===== src/rtl/ac_fan_driver_if.sv =====
// Fan driver bus: speed request and tachometer in, PWM drive and status out.
// The tach line exists only when FAN_TACH_EN is defined.
interface ac_fan_driver_if;
  logic [2:0] fan_speed;
`ifdef FAN_TACH_EN
  logic       tach;
`endif
  logic       pwm_out;
  logic [7:0] duty;
  logic       fan_on;
  logic       at_speed;
  logic       fault;

`ifdef FAN_TACH_EN
  modport master (output fan_speed, output tach,
                  input pwm_out, input duty, input fan_on, input at_speed, input fault);
  modport slave  (input fan_speed, input tach,
                  output pwm_out, output duty, output fan_on, output at_speed, output fault);
`else
  modport master (output fan_speed,
                  input pwm_out, input duty, input fan_on, input at_speed, input fault);
  modport slave  (input fan_speed,
                  output pwm_out, output duty, output fan_on, output at_speed, output fault);
`endif
endinterface


===== src/rtl/ac_fan_driver.sv =====
// AC fan driver: ramped 8-bit duty toward a speed-level target, glitch-free PWM.
// Optional stall detection on the tach input is enabled by defining FAN_TACH_EN.
module ac_fan_driver #(
  parameter int unsigned RAMP_DIV    = 16,
  parameter int unsigned STALL_LIMIT = 50000
) (
  input  logic           clk,
  input  logic           reset,
  ac_fan_driver_if.slave bus
);

  localparam int unsigned PRESC_W = 16;
  localparam int unsigned DUTY_W  = 8;
  localparam int unsigned STALL_W = 16;

  if (RAMP_DIV < 1 || RAMP_DIV > 65535) begin : g_chk_ramp_div
    $error("RAMP_DIV must be in 1..65535");
  end
  if (STALL_LIMIT < 1 || STALL_LIMIT > 65535) begin : g_chk_stall_limit
    $error("STALL_LIMIT must be in 1..65535");
  end

  typedef enum logic [1:0] {S_OFF, S_RAMP, S_RUN, S_FAULT} state_e;

  state_e              r_state;
  logic [DUTY_W-1:0]   r_target;
  logic [PRESC_W-1:0]  r_presc;
  logic [DUTY_W-1:0]   r_duty;
  logic [DUTY_W-1:0]   r_duty_active;
  logic [DUTY_W-1:0]   r_pwm_cnt;
  logic                r_pwm_out;
  logic                r_fan_on;
  logic                r_at_speed;

  state_e              w_state_nxt;
  logic [DUTY_W-1:0]   w_target_map;
  logic [DUTY_W-1:0]   w_duty_nxt;
  logic                w_wrap;
  logic                w_stall_hit;
  logic                w_to_fault;

  always_comb begin
    w_target_map = DUTY_W'(255);
    case (bus.fan_speed)
      3'd0: w_target_map = DUTY_W'(0);
      3'd1: w_target_map = DUTY_W'(64);
      3'd2: w_target_map = DUTY_W'(128);
      3'd3: w_target_map = DUTY_W'(192);
      default: w_target_map = DUTY_W'(255);
    endcase
  end

  assign w_wrap = (r_presc == PRESC_W'(RAMP_DIV - 1));

`ifdef FAN_TACH_EN
  logic               r_tach_s1;
  logic               r_tach_s2;
  logic               r_tach_d;
  logic [STALL_W-1:0] r_stall;
  logic               r_fault;
  logic               w_tach_edge;

  assign w_tach_edge = r_tach_s2 & ~r_tach_d;
  assign w_stall_hit = (r_state == S_RUN) && !w_tach_edge &&
                       (r_stall == STALL_W'(STALL_LIMIT - 1));

  // Tach synchronizer, edge detect and stall counter (only live in RUN)
  always_ff @(posedge clk or negedge reset) begin
    if (!reset) begin
      r_tach_s1 <= 1'b0;
      r_tach_s2 <= 1'b0;
      r_tach_d  <= 1'b0;
      r_stall   <= '0;
      r_fault   <= 1'b0;
    end else begin
      r_tach_s1 <= bus.tach;
      r_tach_s2 <= r_tach_s1;
      r_tach_d  <= r_tach_s2;
      if (r_state != S_RUN || w_tach_edge) r_stall <= '0;
      else                                 r_stall <= r_stall + STALL_W'(1);
      r_fault   <= (w_state_nxt == S_FAULT);
    end
  end

  assign bus.fault = r_fault;
`else
  assign w_stall_hit = 1'b0;
  assign bus.fault   = 1'b0;
`endif

  always_comb begin
    w_state_nxt = r_state;
    case (r_state)
      S_OFF:   if (r_target != '0) w_state_nxt = S_RAMP;
      S_RAMP:  if (r_duty == r_target)
                 w_state_nxt = (r_target != '0) ? S_RUN : S_OFF;
      S_RUN:   if (w_stall_hit)              w_state_nxt = S_FAULT;
               else if (r_target != r_duty)  w_state_nxt = S_RAMP;
      S_FAULT: if (r_target == '0) w_state_nxt = S_OFF;
      default: w_state_nxt = S_OFF;
    endcase
  end

  assign w_to_fault = (w_state_nxt == S_FAULT);

  // Ramp one LSB per prescaler wrap; the compare-before-step keeps it inside 0..255
  always_comb begin
    w_duty_nxt = r_duty;
    if (w_to_fault) begin
      w_duty_nxt = '0;
    end else if (w_wrap) begin
      if (r_duty < r_target)      w_duty_nxt = r_duty + DUTY_W'(1);
      else if (r_duty > r_target) w_duty_nxt = r_duty - DUTY_W'(1);
    end
  end

  always_ff @(posedge clk or negedge reset) begin
    if (!reset) begin
      r_state       <= S_OFF;
      r_target      <= '0;
      r_presc       <= '0;
      r_duty        <= '0;
      r_duty_active <= '0;
      r_pwm_cnt     <= '0;
      r_pwm_out     <= 1'b0;
      r_fan_on      <= 1'b0;
      r_at_speed    <= 1'b0;
    end else begin
      r_state    <= w_state_nxt;
      r_target   <= w_target_map;
      r_presc    <= w_wrap ? '0 : r_presc + PRESC_W'(1);
      r_duty     <= w_duty_nxt;
      r_pwm_cnt  <= r_pwm_cnt + DUTY_W'(1);
      r_fan_on   <= (w_duty_nxt != '0);
      r_at_speed <= (w_state_nxt == S_RUN);
      // Duty is only sampled at the period boundary so a period never changes width
      if (w_to_fault)                  r_duty_active <= '0;
      else if (r_pwm_cnt == 8'hFF)     r_duty_active <= r_duty;
      r_pwm_out  <= !w_to_fault && (r_pwm_cnt < r_duty_active);
    end
  end

  assign bus.pwm_out  = r_pwm_out;
  assign bus.duty     = r_duty;
  assign bus.fan_on   = r_fan_on;
  assign bus.at_speed = r_at_speed;

endmodule


===== src/flat_wrapper.sv =====
// flat-port wrapper written by rule: the top's interface ports become plain ports
module ac_fan_driver_flat 
#(
  parameter int unsigned RAMP_DIV    = 16,
  parameter int unsigned STALL_LIMIT = 50000
)
  (clk, reset, bus_fan_speed, bus_pwm_out, bus_duty, bus_fan_on, bus_at_speed, bus_fault);
  ac_fan_driver_if bus_i ();
  input  logic clk;
  input  logic reset;
  input wire logic [$bits(bus_i.fan_speed)-1:0] bus_fan_speed;
  output wire logic [$bits(bus_i.pwm_out)-1:0] bus_pwm_out;
  output wire logic [$bits(bus_i.duty)-1:0] bus_duty;
  output wire logic [$bits(bus_i.fan_on)-1:0] bus_fan_on;
  output wire logic [$bits(bus_i.at_speed)-1:0] bus_at_speed;
  output wire logic [$bits(bus_i.fault)-1:0] bus_fault;
  assign bus_i.fan_speed = bus_fan_speed;
  assign bus_pwm_out = bus_i.pwm_out;
  assign bus_duty = bus_i.duty;
  assign bus_fan_on = bus_i.fan_on;
  assign bus_at_speed = bus_i.at_speed;
  assign bus_fault = bus_i.fault;
  ac_fan_driver #(.RAMP_DIV(RAMP_DIV), .STALL_LIMIT(STALL_LIMIT)) u_core (.clk(clk), .reset(reset), .bus(bus_i));
endmodule

===== config.mk =====
export PLATFORM = ihp-sg13g2
export DESIGN_NAME = ac_fan_driver_flat
export DESIGN_NICKNAME = d
export VERILOG_FILES = /design/src/rtl/ac_fan_driver_if.sv /design/src/rtl/ac_fan_driver.sv /design/src/flat_wrapper.sv
export SDC_FILE = /design/constraint.sdc
export NUM_CORES = 1
export LEC_CHECK = 0
export ABC_AREA = 1
export BUFFER_PORTS_ARGS = -buffer_cell sg13g2_buf_4
export CAP_MARGIN = 40
export CELL_PAD_IN_SITES_DETAIL_PLACEMENT = 1
export CELL_PAD_IN_SITES_GLOBAL_PLACEMENT = 1
export CORE_MARGIN = 20
export CORE_UTILIZATION = 30
export DETAILED_ROUTE_END_ITERATION = 16
export GPL_ROUTABILITY_DRIVEN = 0
export PLACE_DENSITY_LB_ADDON = 0.08
export SLEW_MARGIN = 0
export SYNTH_ARGS = -nofsm -noshare
export SYNTH_HDL_FRONTEND = slang
export SYNTH_SLANG_ARGS = --single-unit

===== constraint.sdc =====
create_clock -name clk -period 2.73 [get_ports clk]
set_clock_uncertainty 0.1 [all_clocks]
set_input_delay 0.1365 -clock clk [delete_from_list [all_inputs] [get_ports clk]]
set_output_delay 0.1365 -clock clk [all_outputs]
set_load 0.005 [all_outputs]

; ---- Word level (Yosys, flattened, before mapping)
; Index checks and enable logic that the tools add are counted.
[op_classes]
n_reduce_logical = 8
mux = 14
eq_ne = 12
order_cmp = 3
addsub = 4
[op_table]
columns = op, n
row1 = 2-to-1 mux 8 bit, 6
row2 = one-hot mux 8 bit (4 select lines), 1
row3 = "adder 16 x 1 -> 16 bit, second input constant", 1
row4 = "adder 8 x 1 -> 8 bit, second input constant", 2
row5 = "equality test 16 x 4 -> 1 bit, second input constant", 1
row6 = < comparator 8 bit, 2
row7 = 2-to-1 mux 16 bit, 1
row8 = nonzero test 8 bit, 2
row9 = 2-to-1 mux 2 bit, 5
row10 = "equality test 2 bit, second input constant", 4
row11 = equality test 8 bit, 1
row12 = "equality test 8 bit, second input constant", 1
row13 = greater-than comparator 8 bit, 1
row14 = logical NOT 8 bit, 1
row15 = inequality test 8 bit, 1
row16 = one-hot mux 2 bit (4 select lines), 1
row17 = "subtractor 8 x 1 -> 8 bit, second input constant", 1
row18 = "equality test 3 x 2 -> 1 bit, second input constant", 2
row19 = "equality test 3 x 1 -> 1 bit, second input constant", 1
row20 = logical NOT 3 bit, 1
row21 = "equality test 2 x 1 -> 1 bit, second input constant", 1
row22 = logical NOT 2 bit, 1
row23 = nonzero test 2 bit, 1
row24 = logical AND 1 bit, 1
row25 = logical NOT 1 bit, 1
[totals]
register_bits = 53
output_inout_bits = 12
inputBits = 5

; ---- Longest topological paths before layout
[depth]
word_depth = 7
depth_mapped = 16

; ---- Least setup slack after synthesis
; OpenSTA, ideal clock, no wires.
[synth_timing]
path_type = reg2reg
from = register u_core.r_presc[0]
to = register u_core.r_presc[15]
setup_slack_ns = 1.287
arrival_time_ns = 1.220
synth_period_minus_slack_ns = 1.443
n_path_buf = 0
t_required_ns = 2.507
stages_incl_launch_ff = 15
cell_sequence = dfrbpq_1 -> nand2_2 -> nor2b_2 -> nand2_2 -> nor3_2 -> nand2_2 -> nor2_2 -> nand2_2 -> nor2_2 -> nand2_2 -> nor2_2 -> nand2_2 -> nor2_2 -> nand2_2 -> xnor2_1
[synth_between]
elab_chain_len = 2
elab_cells_between_ends = 3
[synth_rtl]
columns = element, line
row1 = start: declaration, ac_fan_driver.sv:27  ; logic [PRESC_W-1:0] r_presc;
row2 = start signal: assignment, ac_fan_driver.sv:131  ; r_presc <= w_wrap ? '0 : r_presc + PRESC_W'(1);
row3 = adder 16 x 1 -> 16 bit / equality test 16 x 4 -> 1 bit (equally long branches), "ac_fan_driver.sv:131, ac_fan_driver.sv:53"
row4 = 2-to-1 mux 16 bit *, ac_fan_driver.sv:131
; Every way passes the cells marked *; elsewhere a longest branch is shown, timed or not.
; A chain may end at the register's enable or synchronous reset.

; ---- Final worst setup path
[layout_timing]
from = register u_core.r_presc[6]
to = register u_core.r_fan_on, in the netlist u_core.bus.fan_on
[layout_between]
elab_chain_len = 4
[layout_rtl]
columns = element, line
row1 = equality test 16 x 4 -> 1 bit, ac_fan_driver.sv:53  ; assign w_wrap = (r_presc == PRESC_W'(RAMP_DIV - 1));
row2 = 2-to-1 mux 8 bit, ac_fan_driver.sv:111  ; end else if (w_wrap) begin
row3 = 2-to-1 mux 8 bit, ac_fan_driver.sv:109  ; if (w_to_fault) begin
row4 = named net u_core.w_duty_nxt[0], ac_fan_driver.sv:37  ; logic [DUTY_W-1:0] w_duty_nxt;
row5 = nonzero test 8 bit, ac_fan_driver.sv:134  ; r_fan_on <= (w_duty_nxt != '0);
row6 = end signal: assignment, ac_fan_driver.sv:134
row7 = end: declaration, ac_fan_driver.sv:32  ; logic r_fan_on;
; The timed path passes the listed nets, and every way through them passes these cells.

==> results_dict.tcl <==
set metrics [dict create \
    status "completed" \
    ctsResizeCount 0 \
    initialDrtViolationCount 35 \
    vias 1800 \
    dr.pass1.iters 4 \
    numCtsBuffers 9 \
    synth_top_area_share 0.535 \
    grt_pass1_vias 2067 \
    ys_ff_latch 48 \
    power_density_nw_per_um2 289 \
    numPortBuffers 15 \
    avgViaCountPerCell 5.73 \
    avgSynthCellArea_um2 15.8 \
    yosys.area_share.simple 0.252 \
    setup_viol_count_final 0 \
    rsz0062_at_grt "false" \
    syn-num-nets 284 \
    routedWlPerCell_um 23.3 \
    h-tree-depth 3 \
    worstPathRequired_ns 2.76 \
    synth_warnings 1 \
    die_y_um 161 \
    mostFrequentLayoutCells "dfrbpq_1, nand2_1, inv_1" \
    grt_pass1_wl_um 12300 \
    wl_um 7330 \
    cts_root_buf "buf_4" \
    cp.arrival_ns 1.71 \
    gr-total-overflow 0 \
    hold_path_class "reg -> reg" \
    hold_violations 0 \
    fmaxAchievable_mhz 594 \
    ys_seq_area_frac 0.535 \
    synth_comb_area_leader "simple AND/OR/NAND/NOR gates" \
    endpoint_kind "flip-flop" \
    syn_to_final_growth_pct 10.2 \
    die_w_um 161 \
    grt_usage 0.0420 \
    num_antenna_cells 0 \
    critPathMaxFanout 8 \
    path_class "reg -> reg" \
    die_area_um2 25900 \
    synthTopCellsByArea "dfrbpq_1, nand2_1, xnor2_1" \
    nFillCells 1026 \
    period_needed_ns 1.68 \
    clock-sinks 48 \
    ios 17 \
    synth_compound_area_frac 0.0578 \
    drcViolationCount 0 \
    drv_slew 0 \
    worstMarginPinSlew_ns 0.296 \
    clk_latency_ns 0.23 \
    fp-row-count 31 \
    utilization 0.343 \
    synth_ff_type "dfrbpq_1" \
    cts.path.max_buffers 2 \
    slowest_delay_ns 0.21 \
    core_area_um2 14100 \
    yosys.area.top_type "dfrbpq_1" \
    leakagePower_nw 572 \
    cts_tree "built" \
    synth_mux_area_frac 0.00413 \
    path_clk_slew_ns 0.05 \
    synthCells 279 \
    syn_area_um2 4390 \
    taps 0 \
    timing.final.crit_share 0.616 \
    mostFrequentLayoutCell "dfrbpq_1" \
    place_hpwl_um 5890 \
    crit_path_frequent_cell "nand2_1" \
    drv_fanout 0 \
    critPathLaunchType "flip-flop" \
    path_cells "nor4_1 -> nand3_1 -> nor4_2 -> buf_1 -> nand2_1 -> xnor2_1 -> nand2_1 -> inv_2 -> nor2_1 -> nand3_1 -> nor2_1 -> nand2_1" \
    synth_cell_types 25 \
    synth_xor_area_frac 0.0826 \
    grt_max_degree 9 \
    power_mw 1.40 \
    ir_drop_v 0.00225 \
    layout-drive-gt1-share 0.150 \
    ant_nets 0 \
    cts_setup_buffers 0 \
    nets 321 \
    slowest_stage "dfrbpq_1" \
    start_util 0.311 \
    final_cell_area_um2 4840 \
    max_slew_margin 0.882 \
    antenna_found_initial 0 \
    dpl-instance-area_um2 4650 \
    cap_violations 0 \
    tns_ns 0 \
]
critical path: cells and delay by family (launching register included):
| kind | cells | cell delay, ns |
|---|---|---|
| XOR/XNOR | 1 | 0.11 |
| AND/OR/NAND/NOR | 9 | 0.90 |
| buffers and inverters | 2 | 0.25 |
| flip-flops | 1 | 0.21 |
worst paths after layout:
check                                      to  slack (ns)  depth (start not counted)          startpoint
max                         u_core.bus.fan_on        1.05                         12   u_core.r_presc[6]
min                        u_core.r_presc[11]        0.18                          1  u_core.r_presc[11]
max reg2reg                 u_core.bus.fan_on        1.05                         12   u_core.r_presc[6]
min reg2reg                u_core.r_presc[11]        0.18                          1  u_core.r_presc[11]
max in group asynchronous   u_core.r_presc[8]        1.46                          5               reset
min in group asynchronous  u_core.bus.duty[6]        0.37                          2               reset
synth_stat cells, types with 2 or more instances:
master and count:
a21oi_1 7, a22oi_1 5, dfrbpq_1 48, inv_1 44, inv_2 3, nand2_1 46, nand2_2 10, nand2b_1 3
nand3_1 19, nand4_1 6, nor2_1 24, nor2_2 4, nor2b_1 3, nor2b_2 4, nor3_1 5, nor4_1 2
o21ai_1 15, xnor2_1 19, xor2_1 6
sequential cells by signal, summed over array words and instances, names as in the netlist:
name                  count
u_core.r_presc           16
u_core.bus.fan_on         1
u_core.bus.at_speed       1
u_core.r_pwm_cnt          8
u_core.r_target           3
u_core.r_state            2
u_core.r_duty_active      8
u_core.bus.duty           8
u_core.bus.pwm_out        1
routing by layer:
metal | track usage | vias to the layer above | routed length [um]
Metal1 | - | 990 | -
Metal5 | 0 | - | 0
Metal4 | 0 | 0 | 60
Metal3 | 0.0725 | 12 | 3500
Metal2 | 0.0984 | 798 | 3770
final cells by class:
type / count / area (um^2) / area share
sequential: 48 / 2350 / 0.486
timing repair buffer: 28 / 348 / 0.0719
tie: 1 / 7.26 / 0.00150
multi-input combinational: 181 / 1740 / 0.360
clock buffer: 9 / 131 / 0.0270
inverter: 47 / 261 / 0.0540
cells by family (layout without fill, tap and decap cells):
family	Yosys count	after routing
other	1	1
flip-flops	48	48
AND/OR/NAND/NOR	128	128
AO/OA/AOI/OAI	27	27
buffers and inverters	49	84
XOR/XNOR	25	25
multiplexers	1	1
what timing repair did:
action,4_1_cts,5_1_grt
hold endpoints to repair,7,0
endpoints found under the setup margin,0,0
hold buffers,4,0
power breakdown:
part | switching, mW | total [mW] | internal [mW]
sequential | 0.0169 | 0.989 | 0.972
combinational | 0.0827 | 0.136 | 0.0534
clock | 0.154 | 0.276 | 0.121
per-stage QoR:
step / cells / setup WS (ns) / hold WS [ns]
after floorplan: 279 / 1.29 / 0.0687
after global placement: 301 / 0.971 / 0.132
after detailed placement: 301 / 1.01 / 0.132
after CTS: 314 / 0.996 / 0.189
after global routing: 314 / 0.822 / 0.196
final: 314 / 1.05 / 0.183
(Power assumes the default switching activity.)
